`src/rtl/pe_seq_ctrl_pkg.sv`:
```
// ---------------------------------------------------------------------------
// pe_seq_ctrl_pkg
//   Shared types and constants for the PE_core sequencer slice.
//   - state_t      : sequencer FSM states
//   - CYCLE_NUM_W  : width of the accumulation step index (K up to 512)
//   - DEF_*        : default latencies and address widths
//   - cnt_w()      : width of a counter that must hold 0..n-1
// ---------------------------------------------------------------------------
package pe_seq_ctrl_pkg;

  typedef enum logic [2:0] {
    ST_IDLE  = 3'd0,
    ST_FETCH = 3'd1,
    ST_DRAIN = 3'd2,
    ST_WB    = 3'd3,
    ST_DONE  = 3'd4
  } state_t;

  localparam int unsigned CYCLE_NUM_W      = 9;
  localparam int unsigned DEF_SRAM_RD_LAT  = 1;
  localparam int unsigned DEF_PE_LAT       = 1;
  localparam int unsigned DEF_W_ADDR_WIDTH = 13;
  localparam int unsigned DEF_V_ADDR_WIDTH = 9;
  localparam int unsigned DEF_O_ADDR_WIDTH = 4;

  // Bits needed for a counter running 0..n-1 (never less than one bit).
  function automatic int unsigned cnt_w(input int unsigned n);
    return (n < 2) ? 1 : $clog2(n);
  endfunction

endpackage

```
`src/rtl/pe_seq_ctrl_if.sv`:
```
// ---------------------------------------------------------------------------
// pe_seq_ctrl_if
//   Bundles the sequencer's command, SRAM read, PE control and result
//   handshake signals.
//   master : the sequencer (drives SRAM reads, PE controls, status, out_valid)
//   slave  : the surroundings (cmd regs, SRAMs, PE_core, output writer)
//   Command : start, cfg_k_m1, cfg_tiles_m1 -> busy, done
//   SRAM    : w_ren/w_raddr, v_ren/v_raddr
//   PE_core : alu_start, cycle_num
//   Result  : out_valid, out_addr <-> out_ready
// ---------------------------------------------------------------------------
interface pe_seq_ctrl_if
  import pe_seq_ctrl_pkg::*;
#(
  parameter int unsigned W_ADDR_WIDTH = DEF_W_ADDR_WIDTH,
  parameter int unsigned V_ADDR_WIDTH = DEF_V_ADDR_WIDTH,
  parameter int unsigned O_ADDR_WIDTH = DEF_O_ADDR_WIDTH
);

  logic                    start;
  logic [CYCLE_NUM_W-1:0]  cfg_k_m1;
  logic [O_ADDR_WIDTH-1:0] cfg_tiles_m1;
  logic                    busy;
  logic                    done;
  logic                    w_ren;
  logic [W_ADDR_WIDTH-1:0] w_raddr;
  logic                    v_ren;
  logic [V_ADDR_WIDTH-1:0] v_raddr;
  logic                    alu_start;
  logic [CYCLE_NUM_W-1:0]  cycle_num;
  logic                    out_valid;
  logic                    out_ready;
  logic [O_ADDR_WIDTH-1:0] out_addr;

  modport master (
    input  start, cfg_k_m1, cfg_tiles_m1, out_ready,
    output busy, done, w_ren, w_raddr, v_ren, v_raddr,
           alu_start, cycle_num, out_valid, out_addr
  );

  modport slave (
    output start, cfg_k_m1, cfg_tiles_m1, out_ready,
    input  busy, done, w_ren, w_raddr, v_ren, v_raddr,
           alu_start, cycle_num, out_valid, out_addr
  );

endinterface

```
`src/rtl/pe_seq_ctrl_delay.sv`:
```
// ---------------------------------------------------------------------------
// pe_seq_ctrl_delay
//   Fixed-depth shift register that lines the read-issue strobe and step
//   index up with the cycle the SRAM data actually appears.
//   clk, srst : clock, synchronous active-high clear of every stage
//   din       : {ren, k} at issue time
//   dout      : {alu_start, cycle_num}, din delayed by DEPTH cycles
// ---------------------------------------------------------------------------
module pe_seq_ctrl_delay #(
  parameter int unsigned DEPTH = 1,
  parameter int unsigned W     = 10
) (
  input  logic         clk,
  input  logic         srst,
  input  logic [W-1:0] din,
  output logic [W-1:0] dout
);

  logic [W-1:0] pipe_p [DEPTH];

  always_ff @(posedge clk) begin
    if (srst) begin
      for (int i = 0; i < int'(DEPTH); i++) pipe_p[i] <= '0;
    end else begin
      // stage 0 captures the issue-time beat; later stages shift it along
      pipe_p[0] <= din;
      for (int i = 1; i < int'(DEPTH); i++) pipe_p[i] <= pipe_p[i-1];
    end
  end

  assign dout = pipe_p[DEPTH-1];

endmodule

```
`src/rtl/pe_seq_ctrl.sv`:
```
// ---------------------------------------------------------------------------
// pe_seq_ctrl
//   Sequencer for the PE_core matrix-vector datapath. For each row tile it
//   issues K weight/vector read pairs, re-times the PE controls to the SRAM
//   read latency, waits for the PE to drain and then offers the tile result
//   to the output writer with a valid/ready handshake.
//   clk  : clock
//   srst : synchronous active-high reset, aborts any run in progress
//   bus  : pe_seq_ctrl_if.master (command, SRAM reads, PE controls, result)
// ---------------------------------------------------------------------------
module pe_seq_ctrl
  import pe_seq_ctrl_pkg::*;
#(
  parameter int unsigned ARRAY_SIZE    = 16,
  parameter int unsigned K_ACCUM_DEPTH = 512,
  parameter int unsigned W_ADDR_WIDTH  = DEF_W_ADDR_WIDTH,
  parameter int unsigned V_ADDR_WIDTH  = DEF_V_ADDR_WIDTH,
  parameter int unsigned O_ADDR_WIDTH  = DEF_O_ADDR_WIDTH,
  parameter int unsigned SRAM_RD_LAT   = DEF_SRAM_RD_LAT,
  parameter int unsigned PE_LAT        = DEF_PE_LAT
) (
  input  logic          clk,
  input  logic          srst,
  pe_seq_ctrl_if.master bus
);

  // DRAIN lasts long enough for the last beat to cross the SRAM and the PE.
  localparam int unsigned DRAIN_CYC = SRAM_RD_LAT + PE_LAT;
  localparam int unsigned DRAIN_W   = cnt_w(DRAIN_CYC);
  localparam logic [DRAIN_W-1:0] DRAIN_LAST = DRAIN_W'(DRAIN_CYC - 1);
  localparam int unsigned DL_W      = 1 + CYCLE_NUM_W;

  if (K_ACCUM_DEPTH > (1 << CYCLE_NUM_W) || ARRAY_SIZE < 1 ||
      SRAM_RD_LAT < 1 || PE_LAT < 1) begin : g_param_err
    $error("pe_seq_ctrl: unsupported parameter set");
  end

  state_t                  state;
  logic [CYCLE_NUM_W-1:0]  k;
  logic [CYCLE_NUM_W-1:0]  k_last;
  logic [O_ADDR_WIDTH-1:0] tile;
  logic [O_ADDR_WIDTH-1:0] tiles_last;
  logic [W_ADDR_WIDTH-1:0] w_addr;
  logic [DRAIN_W-1:0]      drain_cnt;
  logic                    ren;
  logic                    busy_r;
  logic                    done_r;
  logic                    out_valid_r;
  logic [DL_W-1:0]         dl_in;
  logic [DL_W-1:0]         dl_out;

  always_ff @(posedge clk) begin
    if (srst) begin
      state       <= ST_IDLE;
      k           <= '0;
      k_last      <= '0;
      tile        <= '0;
      tiles_last  <= '0;
      w_addr      <= '0;
      drain_cnt   <= '0;
      ren         <= 1'b0;
      busy_r      <= 1'b0;
      done_r      <= 1'b0;
      out_valid_r <= 1'b0;
    end else begin
      case (state)
        ST_IDLE: begin
          if (bus.start) begin
            k_last     <= bus.cfg_k_m1;
            tiles_last <= bus.cfg_tiles_m1;
            tile       <= '0;
            k          <= '0;
            w_addr     <= '0;
            ren        <= 1'b1;
            busy_r     <= 1'b1;
            state      <= ST_FETCH;
          end
        end
        ST_FETCH: begin
          // The weight address simply runs on across tiles: tile*K + k
          // without a multiplier.
          w_addr <= w_addr + W_ADDR_WIDTH'(1);
          if (k == k_last) begin
            ren       <= 1'b0;
            drain_cnt <= '0;
            state     <= ST_DRAIN;
          end else begin
            k <= k + CYCLE_NUM_W'(1);
          end
        end
        ST_DRAIN: begin
          if (drain_cnt == DRAIN_LAST) begin
            out_valid_r <= 1'b1;
            state       <= ST_WB;
          end else begin
            drain_cnt <= drain_cnt + DRAIN_W'(1);
          end
        end
        ST_WB: begin
          if (bus.out_ready) begin
            out_valid_r <= 1'b0;
            if (tile == tiles_last) begin
              done_r <= 1'b1;
              state  <= ST_DONE;
            end else begin
              tile  <= tile + O_ADDR_WIDTH'(1);
              k     <= '0;
              ren   <= 1'b1;
              state <= ST_FETCH;
            end
          end
        end
        ST_DONE: begin
          done_r <= 1'b0;
          busy_r <= 1'b0;
          state  <= ST_IDLE;
        end
        default: state <= ST_IDLE;
      endcase
    end
  end

  assign dl_in = {ren, k};

  pe_seq_ctrl_delay #(
    .DEPTH (SRAM_RD_LAT),
    .W     (DL_W)
  ) u_delay (
    .clk  (clk),
    .srst (srst),
    .din  (dl_in),
    .dout (dl_out)
  );

  assign bus.busy      = busy_r;
  assign bus.done      = done_r;
  assign bus.w_ren     = ren;
  assign bus.v_ren     = ren;
  assign bus.w_raddr   = w_addr;
  assign bus.v_raddr   = V_ADDR_WIDTH'(k);
  assign bus.alu_start = dl_out[DL_W-1];
  assign bus.cycle_num = dl_out[CYCLE_NUM_W-1:0];
  assign bus.out_valid = out_valid_r;
  assign bus.out_addr  = tile;

endmodule

```
`src/flat_wrapper.sv`:
```
// flat-port wrapper written by rule: the top's interface ports become plain ports
module pe_seq_ctrl_flat import pe_seq_ctrl_pkg::*;
#(
  parameter int unsigned ARRAY_SIZE    = 16,
  parameter int unsigned K_ACCUM_DEPTH = 512,
  parameter int unsigned W_ADDR_WIDTH  = DEF_W_ADDR_WIDTH,
  parameter int unsigned V_ADDR_WIDTH  = DEF_V_ADDR_WIDTH,
  parameter int unsigned O_ADDR_WIDTH  = DEF_O_ADDR_WIDTH,
  parameter int unsigned SRAM_RD_LAT   = DEF_SRAM_RD_LAT,
  parameter int unsigned PE_LAT        = DEF_PE_LAT
)
  (clk, srst, bus_start, bus_cfg_k_m1, bus_cfg_tiles_m1, bus_out_ready, bus_busy, bus_done, bus_w_ren, bus_w_raddr, bus_v_ren, bus_v_raddr, bus_alu_start, bus_cycle_num, bus_out_valid, bus_out_addr);
  pe_seq_ctrl_if #(.W_ADDR_WIDTH(W_ADDR_WIDTH), .V_ADDR_WIDTH(V_ADDR_WIDTH), .O_ADDR_WIDTH(O_ADDR_WIDTH)) bus_i ();
  input  logic clk;
  input  logic srst;
  input wire logic [$bits(bus_i.start)-1:0] bus_start;
  input wire logic [$bits(bus_i.cfg_k_m1)-1:0] bus_cfg_k_m1;
  input wire logic [$bits(bus_i.cfg_tiles_m1)-1:0] bus_cfg_tiles_m1;
  input wire logic [$bits(bus_i.out_ready)-1:0] bus_out_ready;
  output wire logic [$bits(bus_i.busy)-1:0] bus_busy;
  output wire logic [$bits(bus_i.done)-1:0] bus_done;
  output wire logic [$bits(bus_i.w_ren)-1:0] bus_w_ren;
  output wire logic [$bits(bus_i.w_raddr)-1:0] bus_w_raddr;
  output wire logic [$bits(bus_i.v_ren)-1:0] bus_v_ren;
  output wire logic [$bits(bus_i.v_raddr)-1:0] bus_v_raddr;
  output wire logic [$bits(bus_i.alu_start)-1:0] bus_alu_start;
  output wire logic [$bits(bus_i.cycle_num)-1:0] bus_cycle_num;
  output wire logic [$bits(bus_i.out_valid)-1:0] bus_out_valid;
  output wire logic [$bits(bus_i.out_addr)-1:0] bus_out_addr;
  assign bus_i.start = bus_start;
  assign bus_i.cfg_k_m1 = bus_cfg_k_m1;
  assign bus_i.cfg_tiles_m1 = bus_cfg_tiles_m1;
  assign bus_i.out_ready = bus_out_ready;
  assign bus_busy = bus_i.busy;
  assign bus_done = bus_i.done;
  assign bus_w_ren = bus_i.w_ren;
  assign bus_w_raddr = bus_i.w_raddr;
  assign bus_v_ren = bus_i.v_ren;
  assign bus_v_raddr = bus_i.v_raddr;
  assign bus_alu_start = bus_i.alu_start;
  assign bus_cycle_num = bus_i.cycle_num;
  assign bus_out_valid = bus_i.out_valid;
  assign bus_out_addr = bus_i.out_addr;
  pe_seq_ctrl #(.ARRAY_SIZE(ARRAY_SIZE), .K_ACCUM_DEPTH(K_ACCUM_DEPTH), .W_ADDR_WIDTH(W_ADDR_WIDTH), .V_ADDR_WIDTH(V_ADDR_WIDTH), .O_ADDR_WIDTH(O_ADDR_WIDTH), .SRAM_RD_LAT(SRAM_RD_LAT), .PE_LAT(PE_LAT)) u_core (.clk(clk), .srst(srst), .bus(bus_i));
endmodule
```
`config.mk`:
```
export PLATFORM = ihp-sg13g2
export DESIGN_NAME = pe_seq_ctrl_flat
export DESIGN_NICKNAME = d
export VERILOG_FILES = /design/src/rtl/pe_seq_ctrl_pkg.sv /design/src/rtl/pe_seq_ctrl_if.sv /design/src/rtl/pe_seq_ctrl_delay.sv /design/src/rtl/pe_seq_ctrl.sv /design/src/flat_wrapper.sv
export SDC_FILE = /design/constraint.sdc
export NUM_CORES = 1
export LEC_CHECK = 0
export ABC_AREA = 1
export BUFFER_PORTS_ARGS = -buffer_cell sg13g2_buf_4
export CORE_ASPECT_RATIO = 1.25
export CORE_MARGIN = 25
export CORE_UTILIZATION = 55
export DETAILED_ROUTE_END_ITERATION = 7
export PLACE_DENSITY = 0.9
export SLEW_MARGIN = 25
export SYNTH_ARGS = -nofsm -noshare
export SYNTH_HDL_FRONTEND = slang
export SYNTH_SLANG_ARGS = --single-unit
```
`constraint.sdc`:
```
create_clock -name clk -period 1.9 [get_ports clk]
set_input_delay 0.38 -clock clk [delete_from_list [all_inputs] [get_ports clk]]
set_output_delay 0.38 -clock clk [all_outputs]
set_load 0.05 [all_outputs]
```
After elaboration in Yosys (flattened, before gate mapping):

Memory sizes are Yosys's and may differ from the RTL's.
Index checks and enable logic that the tools add are counted.

* RAM bits: 10
* logic and storage cells: 84
* output and inout port bits: 41
* flip-flop bits (word level): 47
* memories: 1
* bits of input ports: 17

Memories
* u_core.u_delay.pipe_p: depth 1, bits a word 10, read ports 1, clocked after memory_dff 0, write ports 1, line pe_seq_ctrl_delay.sv:19 `logic [W-1:0] pipe_p [DEPTH];`

* eq/ne operators: 13
* reductions and logical operators: 19
* mux-type cells: 36
* add/sub/neg operators: 4

Operators by type and width (number)
* $mux W9: 4
* $pmux W9 S3: 1
* $pmux W13 S2: 1
* $mux W3: 5
* $add A13 B1 Y13 const B: 1
* $mux W1: 13
* $mux W13: 1
* $mux W4: 3
* $pmux W3 S4: 1
* $reduce_bool A2 Y1: 6
* $mux W10: 1
* $reduce_and A5 Y1: 2
* $reduce_or A10 Y1: 1
* $add A9 B1 Y9 const B: 1
* $eq A9 B9 Y1: 1
* $ne A2 B2 Y1 const B: 4
* $pmux W1 S2: 4
* $pmux W4 S2: 1
* $reduce_and A2 Y1: 4
* $reduce_and A4 Y1: 2
* $eq A3 B2 Y1 const B: 2
* $ne A2 B1 Y1 const B: 3
* $reduce_and A3 Y1: 2
* $add A4 B1 Y4 const B: 1
* other kinds (7): 7

Depth between registers and ports, before layout:

Gate-level depths: netlist of run 1.

* word-level depth: 4
* gate-level depth with buffers: 11

Modules after synthesis:

From an unflattened synthesis of run 1, not the netlist that was laid out.

* cell total of the unflattened synthesis: 344
* area, all modules: 5256.3 µm²

Modules (own cells, without submodules)
* pe_seq_ctrl: sequential area each 2302.5 µm², times used 1, area each 4550.5 µm², cells each 312
* pe_seq_ctrl_delay: sequential area each 489.9 µm², times used 1, area each 705.8 µm², cells each 32

Worst setup path before layout of run 1:

OpenSTA, ideal clock, no wires.

* path kind: register to register
* start point: reg u_core.k[0], in the netlist u_core.bus.v_raddr[0]
* end point: reg u_core.k[6], in the netlist u_core.bus.v_raddr[6]
* clock period less this slack: 1228 ps
* required time: 1774 ps
* slack: 672 ps
* arrival: 1102 ps
* stages on the path, launching flop included: 9
* buffers on the path: 0
* path through: dfrbpq_1 -> nand2_1 -> nor2_2 -> nand3_1 -> inv_1 -> nor2_1 -> nor3_1 -> nand3_1 -> a21oi_1

* longest elaborated chain between the ends: 3
* elaborated cells on any way between the ends: 6
* classes of those cells: 1 x add/sub; 2 x eq/ne; 2 x mux; 1 x reduce/logical

RTL lines
* start: declaration: line pe_seq_ctrl.sv:39 `logic [CYCLE_NUM_W-1:0] k;`
* start signal: assignment: line pe_seq_ctrl.sv:88 `k <= k + CYCLE_NUM_W'(1);`
* $add A9 B1 Y9 / $eq A9 B9 Y1 (equally long branches): line pe_seq_ctrl.sv:88, pe_seq_ctrl.sv:83
* $mux W9 / $ne A2 B2 Y1 (equally long branches)
* $pmux W9 S3 / $reduce_and A5 Y1 (equally long branches)

Parallel ways exist; a longest one is shown, timed or not. The select of a mux whose other input is x is not followed.
A chain may end at the register's enable or synchronous reset.

Final worst setup path of run 1:

* start point: reg u_core.state[0]
* end point: reg u_core.k_last[2]

* longest elaborated chain between the ends: 2

RTL lines
* start: declaration: line pe_seq_ctrl.sv:38 `state_t state;`
* start signal: assignment: line pe_seq_ctrl.sv:54 `state <= ST_IDLE;`
* start signal: assignment: line pe_seq_ctrl.sv:76 `state <= ST_FETCH;`
* start signal: assignment: line pe_seq_ctrl.sv:86 `state <= ST_DRAIN;`
* $logic_not A3 Y1: line pe_seq_ctrl.sv:66 `case (state)`
* $reduce_and A2 Y1 (no line)
* end signal: assignment: line pe_seq_ctrl.sv:69 `k_last <= bus.cfg_k_m1;`
* end: declaration: line pe_seq_ctrl.sv:40 `logic [CYCLE_NUM_W-1:0] k_last;`

Every way passes these cells.

==> metrics, run 1 <==
Most Frequent Cell on Critical Path=buf_1; Rows=28; routability cong.=about 0.50; Routed WL per cell=around 21 um; drt total wl=roughly 10000 um; max incr delay on CP=around 0.24 ns; Antenna Violating Nets Remaining=0; post-CTS setup buffer count=0; final hold viol count=0; clock buffer count from CTS=17; Well Taps=0; most frequent cell after synthesis=dfrbpq_1; worst hold margin=about 0.21 ns; Synth area leaders=dfrbpq_1, a21oi_1, nor2_1; Ant. Diodes=0; largest family of logic cells by synthesized area=simple AND/OR/NAND/NOR gates; Worst-Margin Slew=~0.29 ns; critical path arrival=between 1.5 and 2 ns; Final setup viols=0; #FFs+latches synth=57; startpoint types=flop; WHS Path Cells=2; vias per inst=~5.4; XOR/XNOR Fraction of Synth Area=under 10%; Synth Flop Type=dfrbpq_1; library cells used by synthesis=27; PostCTS Resize Cnt=0; Metal3 routed WL=3942 um; hold crit path type=input pin to flop; Setup Skew=0.005580 ns; drt pass-1 iters=4; WS Path Type=flop to flop; vias in the first global route=2466; setup repair after global routing missed its margin=no; Die Ht=~160 um; Simple-Gate Fraction of Synth Area=roughly a quarter; number of max-cap violations=0; Critical Path RT=about 2.1 ns; CTS Buffer Depth=2; IO Port Bufs=57; period utilization=74.09%; Root Driver=buf_4; crit-path max FO=7; max-fanout violation count=1; mux share of post-synthesis cell area=0%; worst setup margin=about 0.49 ns; CTS tree=built; Clock Latency Late Sink=0.33 ns; maximum vdd drop=~5 mV; PD cells=549.0 mW/mm2; final max-slew violation count=0; slew margin rel.=between 80% and 90%; syn avg cell area=15.57 um2; Metal4 WL=622 um; largest net degree at the start of global routing=17; Hold Crit Start=srst; Final TNS setup=0 ns; Metal2 WL=between 5000 and 6000 um; Post-synth top cells=dfrbpq_1, nor2_1, inv_1, nand2_1, a21oi_1; post-synth top area cell=dfrbpq_1; grt total ovfl=0; initial antenna violation count=0; minimum clock period=1.408 ns; top layer used by detailed routing=Metal4; dpl cells=around 440; vias=approximately 2500; upper clock frequency limit=0.7104 GHz; H-Tree Depth=4; final net count=480; synthesized netlist cell count=329; All-Layer GR Usage=roughly 6.9%; core area=approximately 0.0090 mm2; Place WS=~0.4 ns; critical path capture point type=flop; static leakage=about 0.18 uW; first-pass GRT wire length=15880 um; final cell count without fillers=468; RR Startpoint=u_core.state[0]; CP cell instances=nor2_2 -> nand2_2 -> nor2b_1 -> buf_1 -> buf_1 -> buf_1 -> o21ai_1 -> a21oi_1; compound-cell area share of the yosys netlist=between 10 and 15%; Final HPWL DP=approximately 8000 um; P&R area growth vs syn=32.68%; I/O Pins=58; post-synth top area share=a little over half; share of layout cells above drive strength 1=between 10% and 20%; origin of the worst setup path=u_core.state[0]; status=finished with violations; clock sinks=57; R2R cell count=8; Worst-path clk slew=roughly 0.030 ns; failing checks=max-fanout violations; DR iter-0 viols=~210; die area=0.02153 mm2; yosys warns=1; Die W=136.3 um; Initial Util=56.66%; cts-stage hold buffer count=0; Mapped Area=just over 0.005 mm2; post-synthesis sequential area ratio=54.50%; DRC violations left=0; Worst path slowest cell=dfrbpq_1
area by class of cell:
cell class | count | area [um2]
flip-flops and latches | 57 | 2792
fillers | 407 | 2244
multi-input cells | 223 | 2034
repair buffers | 69 | 914.5
tie cells | 57 | 413.7
clock buffers | 17 | 391.9
inverters | 38 | 214.1
clock inverters | 7 | 38.10
worst max-delay path: cells and delay by family, from the launching register on:
kind | cells | cell delay [ns]
flip-flops | 1 | 0.24
AO/OA/AOI/OAI | 2 | 0.17
buffers and inverters | 3 | 0.50
AND/OR/NAND/NOR | 3 | 0.36
registers in the layout (all words and copies together), names as in the netlist:
register,cells
u_core.k_last,9
u_core.u_delay.pipe_p,10
u_core.bus.busy,1
u_core.tiles_last,4
u_core.bus.w_raddr,13
u_core.state,3
u_core.bus.out_valid,1
u_core.bus.v_ren,1
u_core.bus.v_raddr,9
u_core.bus.done,1
u_core.bus.out_addr,4
u_core.drain_cnt,1
cells in the final DEF, fill, tap and decap left out:
| master | count |
|---|---|
| a21o_1 | 1 |
| inv_2 | 1 |
| nor3_2 | 5 |
| nor2_1 | 41 |
| inv_1 | 43 |
| nand2_1 | 36 |
| o21ai_1 | 23 |
| buf_4 | 58 |
| xnor2_1 | 12 |
| nand2b_1 | 4 |
| and2_1 | 4 |
| a21oi_1 | 35 |
| a22oi_1 | 1 |
| xor2_1 | 2 |
| buf_8 | 16 |
| nand2_2 | 4 |
| nand3_1 | 14 |
| nor2b_2 | 1 |
| nand4_1 | 4 |
| nor2_2 | 4 |
| nor3_1 | 18 |
| nor4_1 | 1 |
| inv_4 | 1 |
| nand2b_2 | 1 |
| dfrbpq_1 | 57 |
| buf_1 | 12 |
| tiehi | 57 |
| nor2b_1 | 12 |
power breakdown:
group	switching, uW	total, uW	internal (uW)
Sequential	96.9	1930	1830
Combinational	536	808	273
Clock	350	994	643
Total	983	3730	2750
metal layers:
metal	GRT usage, %	vias up
Metal1	-	1333
Metal2	18.66	1075
Metal3	9.531	104
Metal4	0.3045	0
Metal5	0	-
kinds of logic (layout without fill, tap and decap cells):
logic type / count (synthesis) / after routing
other cells: 1 / 57
xor+xnor: 14 / 14
flops: 57 / 57
simple gates: 149 / 149
buf+inv: 48 / 131
compound gates: 60 / 60
stage by stage:
step / util [%] / area, um2 / power (uW)
2_1_floorplan: - / 5530 / 2491
3_3_place_gp: 70.43 / 6369 / 2707
3_5_place_dp: 70.43 / 6369 / 2745
4_1_cts: 75.18 / 6799 / 3747
5_1_grt: 75.18 / 6799 / 3914
6_report: 75.18 / 6799 / 3733
path summary, 6_finish.rpt:
check	endpoint	slack (ns)
max	u_core.k_last[2]	0.49
min	u_core.bus.out_valid	0.21
max reg2reg	u_core.k_last[2]	0.49
min reg2reg	u_core.bus.done	0.29
(Power assumes the default switching activity.)
==> inputs of run 2 (changes only) <==
clock period = 1.45 ns   (was 1.9 ns; I/O delays follow)
==> metrics, run 2 (synthesis results as in run 1) <==
Final HPWL DP=~8000 um; startpoint types=flop; die area=around 0.022 mm2; FILL cells=between 400 and 500; Die W=136.3 um; maximum vdd drop=12.65 mV; status=finished with violations; worst setup margin=0.1796 ns; critical path arrival=about 1.5 ns; I/O Pins=slightly below 60; Setup Skew=0.004659 ns; drt pass-1 iters=4; P&R area growth vs syn=33.50%; share of layout cells above drive strength 1=19.87%; max incr delay on CP=~0.23 ns; PD cells=around 720 mW/mm2; failing checks=max-fanout violations; Worst Path Buf+Inv=0; largest net degree at the start of global routing=17; core area=approximately 0.0090 mm2; IO Port Bufs=57; initial antenna violation count=0; Ant. Diodes=0; Most Frequent Cell on Critical Path=nor2_2; max reg flops=13; Place WS=roughly 0.16 ns; critical path capture point type=flop; Die Ht=about 160 um; final net count=485; Crit path max-delay family=simple AND/OR/NAND/NOR gates; commonest non-fill, non-tap cell in the layout=buf_4; Worst-Margin Slew=0.2855 ns; drt total wl=10210 um; cts-stage hold buffer count=0; Worst-path clk slew=~0.030 ns; clock sinks=57; number of max-cap violations=0; All-Layer GR Usage=7.027%; Root Driver=buf_4; Rows=28; DR iter-0 viols=about 190; H-Tree Depth=4; vias per inst=between 5 and 6; DRC violations left=0; Worst path slowest cell=dfrbpq_1; Initial Util=between 50% and 60%; most frequent cells in the layout=buf_4, tiehi, dfrbpq_1; grt total ovfl=0; total power=between 4000 and 5000 uW; CP cell instances=nor2_2 -> o21ai_1 -> nor3_2 -> nand2_2 -> nor2_2 -> nand3_1 -> nand2b_1 -> nor2b_2; minimum clock period=roughly 1.3 ns; final max-slew violation count=0; upper clock frequency limit=0.7871 GHz; static leakage=0.1801 uW; final hold viol count=0; first-pass GRT wire length=around 16000 um; max-fanout violation count=1; WS Path Type=flop to flop; FF/Latch Area=roughly 0.0028 mm2; clock buffer count from CTS=17; Antenna Violating Nets Remaining=0; Critical Path RT=roughly 1.7 ns; CTS tree=built; vias in the first global route=around 2500; crit-path max FO=6; slew margin rel.=88.61%; Well Taps=0; routability cong.=between 0.4 and 0.5; CTS Buffer Depth=2; Routed WL per cell=about 22 um; multi-input logic area=between 0.002 and 0.0025 mm2; Clock Latency Late Sink=around 0.33 ns; worst hold margin=between 0.1 and 0.15 ns; period utilization=between 80% and 90%; Final setup viols=0; vias=2524; setup repair after global routing missed its margin=no; Final TNS setup=0 ns; final core utilization=~76%; hold crit path type=input pin to flop
run 2: where the power goes:
group	switching (uW)	internal (uW)	total (uW)
logic	709	370	1080
clock network	455	843	1300
registers	126	2410	2530
total	1290	3620	4910
run 2: metrics by stage:
step / area [um2] / std cells
after floorplan: 5530 / 385
after global placement: 6408 / 449
after detailed placement: 6408 / 449
after CTS: 6838 / 473
after global routing: 6840 / 473
final: 6840 / 473
run 2: what timing repair did:
item,4_1_cts,5_1_grt
endpoints found under the setup margin,0,1
setup buffers,0,0
resized for setup,0,1
hold endpoints to repair,0,0
run 2: final cells by class:
cell class,count,share of cell area (%)
clock buffer,17,5.729
clock inverter,7,0.5570
inverter,38,3.130
multi-input combinational,223,29.73
sequential,57,40.85
tie,57,6.048
timing repair buffer,74,13.95
run 2: layer usage:
layer / up-vias / global-route usage [%] / part of all wire (%) / wire, um
Metal5: - / 0 / 0 / 0
Metal2: 1094 / 19.10 / 56 / 5741
Metal3: 92 / 9.700 / 39 / 3982
Metal1: 1338 / - / - / -
Metal4: 0 / 0.4567 / 4.8 / 490
run 2: worst paths after layout:
kind,startpoint,to,slack (ns),cells after the start
setup / recovery,u_core.state[2],u_core.bus.w_raddr[12],0.18,8
hold / removal,srst,u_core.bus.out_addr[1],0.11,2
setup reg to reg,u_core.state[2],u_core.bus.w_raddr[12],0.18,8
hold reg to reg,u_core.bus.busy,u_core.bus.busy,0.30,2
==> inputs of run 3 (changes only) <==
CELL_PAD_IN_SITES_DETAIL_PLACEMENT = 1   (was not set)
CELL_PAD_IN_SITES_GLOBAL_PLACEMENT = 2   (was not set)
CORE_UTILIZATION = 36   (was 55)
PLACE_DENSITY = 0.91   (was 0.9)
==> metrics, run 3 (synthesis results as in run 1) <==
worst hold margin=approximately 0.11 ns; post-CTS setup buffer count=0; critical path arrival=~1.5 ns; r2r setup slk=~0.20 ns; FF/Latch Area=about 0.0028 mm2; crit-path max FO=8; number of max-cap violations=0; startpoint types=flop; Rows=34; core area=between 0.01 and 0.015 mm2; final core utilization=roughly half; Metal3 routed WL=around 4600 um; routability cong.=~0.5; FILL cells=between 900 and 1000; I/O Pins=just under 60; max-fanout violation count=1; switch share=approximately a quarter; commonest non-fill, non-tap cell in the layout=buf_4; DR iter-0 viols=just under 70; final hold viol count=0; Pint=3618 uW; minimum clock period=roughly 1.3 ns; most frequent cells in the layout=buf_4, dfrbpq_1, tiehi; PD cells=slightly above 700 mW/mm2; clock sinks=between 50 and 60; vias per inst=around 5.0; final net count=487; grt total ovfl=0; P&R area growth vs syn=33.68%; Die Ht=between 150 and 200 um; hold crit path type=input pin to flop; drt total wl=between 10000 and 15000 um; static leakage=0.4128 uW; max reg flops=13; Setup Skew=0.005212 ns; failing checks=max-fanout violations; vias in the first global route=roughly 2700; final max-slew violation count=0; Root Driver=buf_4; slew margin rel.=roughly nine tenths; All-Layer GR Usage=around 5.5%; Ant. Diodes=0; Well Taps=0; worst hold endpoint=u_core.bus.out_addr[1]; status=finished with violations; Routed WL per cell=between 20 and 25 um; worst setup margin=about 0.2 ns; CTS Buffer Depth=2; vias=~2400; Comb pwr share=about 22%; initial antenna violation count=0; maximum vdd drop=about 10 mV; R2R cell count=8; Initial Util=between 30% and 40%; PostCTS Resize Cnt=0; Worst-path clk slew=roughly 0.030 ns; largest net degree at the start of global routing=17; first-pass GRT wire length=around 17000 um; FF-to-FF End=u_core.bus.v_raddr[6]; drt pass-1 iters=4; H-Tree Depth=4; final cell count without fillers=roughly 480; multi-input logic area=between 0.002 and 0.0025 mm2; Hold Crit Start=srst; Reg power frac=between 50% and 60%; Crit path max-delay family=simple AND/OR/NAND/NOR gates; IO Port Bufs=57; CP cell instances=nor2_2 -> nand2_2 -> nor2_1 -> nand2b_2 -> nor3_2 -> nand2_2 -> nand2_1 -> a21oi_1; die area=around 0.029 mm2; cts-stage hold buffer count=0; dpl cells=approximately 450; Final TNS setup=0 ns; Worst Path Buf+Inv=0; Final setup viols=0; share of layout cells above drive strength 1=about a fifth; DRC violations left=0; period utilization=between 80 and 90%; Final HPWL DP=8804 um; Antenna Violating Nets Remaining=0; Clock Power Share=between 20% and 30%; clock buffer count from CTS=17; Most Frequent Cell on Critical Path=nand2_2; Place WS=roughly 0.21 ns; Worst path slowest cell=nor3_2; upper clock frequency limit=0.7973 GHz; Metal4 WL=roughly 37 um; setup repair after global routing missed its margin=no; Critical Path RT=1.66 ns; RR Startpoint=u_core.state[0]; Metal2 WL=between 6000 and 7000 um; Die W=between 150 and 200 um; critical path capture point type=flop; WS Path Type=flop to flop; max incr delay on CP=between 0.2 and 0.3 ns; Clock Latency Late Sink=0.33 ns; WHS Path Cells=2; NetSw=1297 uW; Worst-Margin Slew=about 0.3 ns; CTS tree=built
-- run 3: changes by cell type in the layout (fill, tap and decap cells not counted), sizes merged --
| cell | delta |
|---|---|
| buf | +2 |
-- run 3: final cells by class --
cell class | instances | share of cell area (%)
Clock buffer | 17 | 5.722
Sequential cell | 57 | 40.77
Timing Repair Buffer | 76 | 14.09
Tie cell | 57 | 6.040
Multi-Input combinational cell | 223 | 29.70
Clock inverter | 7 | 0.5563
Inverter | 38 | 3.126
-- run 3: worst max-delay path by stage --
stage | startpoint | to | depth (start not counted)
floorplan | u_core.bus.v_raddr[0] | u_core.bus.v_raddr[6] | 8
global placement | bus_start | u_core.bus.w_raddr[12] | 8
detailed placement | bus_start | u_core.bus.v_raddr[7] | 7
CTS | u_core.state[0] | u_core.bus.v_raddr[6] | 8
global route | u_core.state[0] | u_core.bus.v_raddr[6] | 8
finish | u_core.state[0] | u_core.bus.v_raddr[6] | 8
-- run 3: metal layers --
| layer | vias up | GRT usage (%) | part of all wire, % |
|---|---|---|---|
| Metal1 | 1342 | - | - |
| Metal2 | 1026 | 14.10 | 57 |
| Metal3 | 7 | 8.534 | 43 |
| Metal4 | 0 | 0 | 0.34 |
| Metal5 | - | 0 | 0 |
-- run 3: worst register-to-register path, delay by kind of cell (launching register included) --
kind / cells / stage delay, ns
AND/OR/NAND/NOR: 7 / 0.82
flip-flops: 1 / 0.26
AO/OA/AOI/OAI: 1 / 0.06
-- run 3: power by group through the flow --
stage	sequential [uW]	clock [uW]	combinational (uW)
3_3_place_gp	2540	0	1080
5_1_grt	2540	1430	1230
3_5_place_dp	2540	0	1100
6_report	2510	1310	1090
2_1_floorplan	2630	0	636
4_1_cts	2520	1340	1110
-- run 3: per-stage QoR --
| stage | area [um2] | total power [uW] |
|---|---|---|
| after floorplan | 5530 | 3265 |
| after global placement | 6419 | 3615 |
| after detailed placement | 6419 | 3642 |
| after CTS | 6849 | 4969 |
| after global routing | 6849 | 5200 |
| final | 6849 | 4915 |
